### config.mk
export PLATFORM = ihp-sg13g2
export DESIGN_NAME = pokey_poly_counter_flat
export DESIGN_NICKNAME = d
export VERILOG_FILES = /design/src/rtl/pokey_poly_counter_pkg.sv /design/src/rtl/pokey_poly_counter_if.sv /design/src/rtl/pokey_poly_counter_poly_stage.sv /design/src/rtl/pokey_poly_counter.sv /design/src/flat_wrapper.sv
export SDC_FILE = /design/constraint.sdc
export NUM_CORES = 1
export LEC_CHECK = 0
export BUFFER_PORTS_ARGS = -buffer_cell sg13g2_buf_2
export CORE_MARGIN = 22
export CORE_UTILIZATION = 50
export CTS_CLUSTER_SIZE = 5
export DETAILED_ROUTE_END_ITERATION = 6
export GPL_ROUTABILITY_DRIVEN = 1
export PLACE_DENSITY_LB_ADDON = 0.1
export SKIP_LAST_GASP = 1
export SYNTH_ARGS = -nofsm -noshare
export SYNTH_HDL_FRONTEND = slang
export SYNTH_SLANG_ARGS = --single-unit
### constraint.sdc
create_clock -name clk_i -period 0.85 [get_ports clk_i]
set_input_delay 0.17 -clock clk_i [delete_from_list [all_inputs] [get_ports clk_i]]
set_output_delay 0.17 -clock clk_i [all_outputs]
set_load 0.05 [all_outputs]
### src/rtl/pokey_poly_counter_pkg.sv
// -----------------------------------------------------------------------------
// pokey_pkg : POKEY polynomial lengths, tap positions and default configuration
// Revision  : 1.0
// -----------------------------------------------------------------------------
`default_nettype none

package pokey_pkg;

  // Poly lengths and their second feedback tap (1-based); first tap is the length
  localparam int POLY4_LEN  = 4;
  localparam int POLY4_TAP  = 3;
  localparam int POLY5_LEN  = 5;
  localparam int POLY5_TAP  = 3;
  localparam int POLY9_LEN  = 9;
  localparam int POLY9_TAP  = 5;
  localparam int POLY17_LEN = 17;
  localparam int POLY17_TAP = 12;

  localparam int DEFAULT_WIDTH     = POLY17_LEN;
  localparam int DEFAULT_TAP       = POLY17_TAP;
  localparam int DEFAULT_ALT_WIDTH = POLY9_LEN;
  localparam int DEFAULT_ALT_TAP   = POLY9_TAP;

endpackage : pokey_pkg

`default_nettype wire

### src/rtl/pokey_poly_counter_if.sv
// -----------------------------------------------------------------------------
// pokey_poly_counter_if : control and observation bundle for the poly counter
// Revision              : 1.0
// -----------------------------------------------------------------------------
`default_nettype none

interface pokey_poly_counter_if
  import pokey_pkg::*;
#(
  parameter int WIDTH = DEFAULT_WIDTH
);
  logic             en;
  logic             init;
  logic             alt;
  logic             ld;
  logic [WIDTH-1:0] ld_data;
  logic             q;
  logic [7:0]       rnd;
  logic             wrap;
  logic [WIDTH-1:0] state;

  modport master (
    output en, init, alt, ld, ld_data,
    input  q, rnd, wrap, state
  );

  modport slave (
    input  en, init, alt, ld, ld_data,
    output q, rnd, wrap, state
  );
endinterface : pokey_poly_counter_if

`default_nettype wire

### src/rtl/pokey_poly_counter_poly_stage.sv
// -----------------------------------------------------------------------------
// poly_stage : one bit of the poly register with clear, load and step controls
// Revision   : 1.0
// -----------------------------------------------------------------------------
`default_nettype none

module poly_stage (
  input  wire logic clk_i,
  input  wire logic reset_i,
  input  wire logic en_i,
  input  wire logic init_i,
  input  wire logic ld_i,
  input  wire logic ld_bit_i,
  input  wire logic d_i,
  output logic      q_o
);
  logic bit_q;
  logic bit_d;

  always_comb begin
    bit_d = bit_q;
    if (init_i) begin
      bit_d = 1'b0;
    end else if (ld_i) begin
      bit_d = ld_bit_i;
    end else if (en_i) begin
      bit_d = d_i;
    end
  end

  always_ff @(posedge clk_i or posedge reset_i) begin
    if (reset_i) begin
      bit_q <= 1'b0;
    end else begin
      bit_q <= bit_d;
    end
  end

  assign q_o = bit_q;
endmodule : poly_stage

`default_nettype wire

### src/rtl/pokey_poly_counter.sv
// -----------------------------------------------------------------------------
// pokey_poly_counter : XNOR LFSR noise counter with short-poly mode, parallel
//                      load, lock-up recovery and a period (wrap) marker
// Revision           : 1.0
// -----------------------------------------------------------------------------
`default_nettype none

module pokey_poly_counter
  import pokey_pkg::*;
#(
  parameter int WIDTH     = DEFAULT_WIDTH,
  parameter int TAP       = DEFAULT_TAP,
  parameter int ALT_WIDTH = DEFAULT_ALT_WIDTH,
  parameter int ALT_TAP   = DEFAULT_ALT_TAP
) (
  input  wire logic           clk_i,
  input  wire logic           reset_i,
  pokey_poly_counter_if.slave bus
);
  logic [WIDTH-1:0] s_q;
  logic [WIDTH-1:0] shift_d;
  logic             msb;
  logic             tap;
  logic             lockup;
  logic             fb;
  logic             zero_next;
  logic             wrap_q;
  logic             wrap_d;

  // Only the active width feeds back; bits above it act as a delay chain
  always_comb begin
    msb       = s_q[WIDTH-1];
    tap       = s_q[TAP-1];
    lockup    = &s_q;
    if (bus.alt) begin
      msb    = s_q[ALT_WIDTH-1];
      tap    = s_q[ALT_TAP-1];
      lockup = &s_q[ALT_WIDTH-1:0];
    end
    fb        = lockup ? 1'b0 : ~(msb ^ tap);
    shift_d   = {s_q[WIDTH-2:0], fb};
    zero_next = bus.alt ? (shift_d[ALT_WIDTH-1:0] == '0) : (shift_d == '0);
    wrap_d    = bus.en & ~bus.init & ~bus.ld & zero_next;
  end

  for (genvar i = 0; i < WIDTH; i++) begin : g_stage
    poly_stage u_stage (
      .clk_i    (clk_i),
      .reset_i  (reset_i),
      .en_i     (bus.en),
      .init_i   (bus.init),
      .ld_i     (bus.ld),
      .ld_bit_i (bus.ld_data[i]),
      .d_i      (shift_d[i]),
      .q_o      (s_q[i])
    );
  end

  always_ff @(posedge clk_i or posedge reset_i) begin
    if (reset_i) begin
      wrap_q <= 1'b0;
    end else begin
      wrap_q <= wrap_d;
    end
  end

  if (WIDTH >= 8) begin : g_rnd_full
    assign bus.rnd = s_q[7:0];
  end else begin : g_rnd_ext
    assign bus.rnd = {{(8-WIDTH){1'b0}}, s_q};
  end

  assign bus.q     = s_q[0];
  assign bus.wrap  = wrap_q;
  assign bus.state = s_q;
endmodule : pokey_poly_counter

`default_nettype wire

### src/flat_wrapper.sv
// flat-port wrapper written by rule: the top's interface ports become plain ports
module pokey_poly_counter_flat import pokey_pkg::*;
#(
  parameter int WIDTH     = DEFAULT_WIDTH,
  parameter int TAP       = DEFAULT_TAP,
  parameter int ALT_WIDTH = DEFAULT_ALT_WIDTH,
  parameter int ALT_TAP   = DEFAULT_ALT_TAP
)
  (clk_i, reset_i, bus_en, bus_init, bus_alt, bus_ld, bus_ld_data, bus_q, bus_rnd, bus_wrap, bus_state);
  pokey_poly_counter_if #(.WIDTH(WIDTH)) bus_i ();
  input  wire logic clk_i;
  input  wire logic reset_i;
  input wire logic [$bits(bus_i.en)-1:0] bus_en;
  input wire logic [$bits(bus_i.init)-1:0] bus_init;
  input wire logic [$bits(bus_i.alt)-1:0] bus_alt;
  input wire logic [$bits(bus_i.ld)-1:0] bus_ld;
  input wire logic [$bits(bus_i.ld_data)-1:0] bus_ld_data;
  output wire logic [$bits(bus_i.q)-1:0] bus_q;
  output wire logic [$bits(bus_i.rnd)-1:0] bus_rnd;
  output wire logic [$bits(bus_i.wrap)-1:0] bus_wrap;
  output wire logic [$bits(bus_i.state)-1:0] bus_state;
  assign bus_i.en = bus_en;
  assign bus_i.init = bus_init;
  assign bus_i.alt = bus_alt;
  assign bus_i.ld = bus_ld;
  assign bus_i.ld_data = bus_ld_data;
  assign bus_q = bus_i.q;
  assign bus_rnd = bus_i.rnd;
  assign bus_wrap = bus_i.wrap;
  assign bus_state = bus_i.state;
  pokey_poly_counter #(.WIDTH(WIDTH), .TAP(TAP), .ALT_WIDTH(ALT_WIDTH), .ALT_TAP(ALT_TAP)) u_core (.clk_i(clk_i), .reset_i(reset_i), .bus(bus_i));
endmodule
==> results.json <==
{
  "drc": 0,
  "synth_comb_area_leader": "simple AND/OR/NAND/NOR gates",
  "routabilityCongestion": 0.5497,
  "h-tree-depth": 2,
  "ctsHoldBuffers": 0,
  "fillers": 213,
  "num_antenna_cells": 0,
  "drv_fanout": 0,
  "clockBufferDepth": 2,
  "clock_sinks": 18,
  "worstPathArrival_ps": 660,
  "syn_inst": 161,
  "cp.required_ps": 680,
  "dieWidth_um": 109.7,
  "antenna_found_initial": 0,
  "setup_viol": 0,
  "end_kind": "output port",
  "maxSlewViolCount": 0,
  "syn2layout_area_growth_pct": 38.55,
  "most-common-layout-cells": "47 x buf_2, 33 x a21oi_1, 20 x buf_8",
  "n_tap_cell": 0,
  "yosys.area_share.simple": 0.2517,
  "core_mm2": 0.004195,
  "grt_max_degree": 9,
  "dp_hpwl_um": 4114,
  "grt_pass1_wl_um": 7977,
  "vias": 1187,
  "finalCriticalPeriod_ps": 831.6,
  "grt_setup_unrepaired": "true",
  "cts_tree": "done",
  "cts_root_buf": "buf_2",
  "p_leak_nw": 99.68,
  "io-pin-count": 50,
  "overflow": 0,
  "wire_per_inst_um": 23.86,
  "numCtsBuffers": 5,
  "criticalPathCategory": "reg2out",
  "synth-compound-area-share": 0.1616,
  "drv_cap": 0,
  "die_h_um": 109.7,
  "worst_pin_slew_ps": 181.8,
  "synth-xor-area-share": 0.01347,
  "period_share": 0.9784,
  "layout_setup_ws_ps": 18.38,
  "clock_latency_ps": 200,
  "final_util": 0.7119,
  "cp-start-kind": "register",
  "path_buf_inv": 2,
  "p_per_area_mw_per_mm2": 683.5,
  "hold_viol_final": 0,
  "track_usage": 0.06106,
  "cp_top_family": "buffers and inverters",
  "drt_iter0_drc": 57,
  "min_path_type": "in2reg",
  "first_pass_iters": 4,
  "rows": 17,
  "yosys_warnings": 1,
  "synth_nets": 184,
  "max_freq_mhz": 1202,
  "status": "finished clean",
  "skew_ps": 10.03,
  "critPathSlowestCell": "dfrbpq_2",
  "routed_wl_um": 5202,
  "crit_path_max_incr_delay_ps": 220,
  "critPathMaxFanout": 4,
  "layout.cells.most_common": "buf_2",
  "yosysSeqAreaShare": 0.4091,
  "start_util": 0.5138,
  "path_cells": "buf_2 -> buf_4",
  "ant_nets": 0,
  "relSlewSlack": 0.9275,
  "multiInputGateArea_um2": 938.0,
  "ys_types": 21,
  "vdd.ir_drop.worst_v": 0.006529,
  "dp_slack_ps": -5.615,
  "dieArea_mm2": 0.01203,
  "ys_ff_latch": 18,
  "syn_avg_cell_area_um2": 13.39,
  "syn_area_mm2": 0.002156,
  "final_nets": 241,
  "synth_mux_area_frac": 0,
  "register_area_um2": 901.8,
  "portBuffers": 49,
  "clk_pin_slew_ps": 70,
  "grt_pass1_vias": 1240,
  "layout-drive-gt1-share": 0.3991,
  "avgViaCountPerCell": 5.445
}
-- per-layer routing --
| layer | up-vias | GRT usage | wire length [um] |
|---|---|---|---|
| Metal5 | - | 0 | 0 |
| Metal1 | 639 | - | - |
| Metal3 | 22 | 0.09816 | 2289 |
| Metal2 | 526 | 0.1529 | 2820 |
| Metal4 | 0 | 0 | 91 |
-- final timing paths --
path | start | end | slack (ps) | depth (start not counted)
setup / recovery | u_core.g_stage[4].u_stage.q_o | bus_rnd[4] | 20 | 2
min in group asynchronous | reset_i | u_core.g_stage[13].u_stage.q_o | 220 | 2
hold reg to reg | u_core.g_stage[5].u_stage.q_o | u_core.bus.wrap | 350 | 3
setup reg to reg | u_core.g_stage[8].u_stage.q_o | u_core.g_stage[0].u_stage.q_o | 20 | 4
max in group asynchronous | reset_i | u_core.g_stage[15].u_stage.q_o | 410 | 3
hold / removal | bus_ld_data[11] | u_core.g_stage[11].u_stage.q_o | 150 | 3
-- sequential cells by signal, indices dropped and copies added (netlist names) --
| register | flops |
|---|---|
| u_core.bus.wrap | 1 |
| u_core.g_stage.u_stage.q_o | 17 |
-- power by group --
group | internal, mW | switching (mW) | total, mW
Clock | 0.124 | 0.197 | 0.322
Sequential | 1.20 | 0.0258 | 1.23
Combinational | 0.226 | 0.268 | 0.494
Total | 1.55 | 0.491 | 2.04
-- layout make-up --
type | count | area share
timing repair buffer | 85 | 0.3560
multi-input combinational | 104 | 0.3141
sequential | 18 | 0.3019
clock buffer | 5 | 0.01519
inverter | 4 | 0.009113
clock inverter | 2 | 0.003645
-- cell usage after synthesis (all sizes together) --
cell type  number  share of area
buf            35           0.15
a21oi          33           0.14
dfrbpq         18           0.41
nand2          17          0.057
nor2           17          0.057
nand2b         16          0.067
nor4            5          0.025
inv             4          0.013
nor3            4          0.017
nand4           3          0.015
a21o            2          0.012
nand3           2         0.0084
a221oi          1         0.0067
nor2b           1         0.0042
o21ai           1         0.0042
xnor2           1         0.0067
xor2            1         0.0067
-- cell families (layout without fill, tap and decap cells) --
kind of cell | Yosys count | count (layout)
and+or+nand+nor | 65 | 65
buffers and inverters | 39 | 96
AOI/OAI and AO/OA | 37 | 37
DFF | 18 | 18
xor gates and xnor gates | 2 | 2
-- metrics by stage --
step	total power [mW]	area, um2	setup TNS [ps]	hold slack, ps	cells
after floorplan	1.514	2157	0	273.0	161
after global placement	1.635	2573	0	353.2	206
after detailed placement	1.643	2573	-5.615	351.3	206
after CTS	1.972	2707	-101.5	147.9	213
after global routing	2.114	2987	-125.3	134.7	218
final	2.041	2987	0	154.5	218
-- repair_timing --
action / in CTS / in global routing
endpoints found under the hold margin: 0 / 0
resized for setup: 17 / 43
setup endpoints to repair: 16 / 24
setup buffers: 0 / 5
pin swaps: 0 / 5
-- tightest hold or removal path, delay by kind of cell --
| family | cells | cell delay (ps) |
|---|---|---|
| AOI/OAI and AO/OA | 1 | 70 |
| buffers and inverters | 1 | 60 |
| and+or+nand+nor | 1 | 30 |
Note: power is estimated with default switching activity, not from simulation.
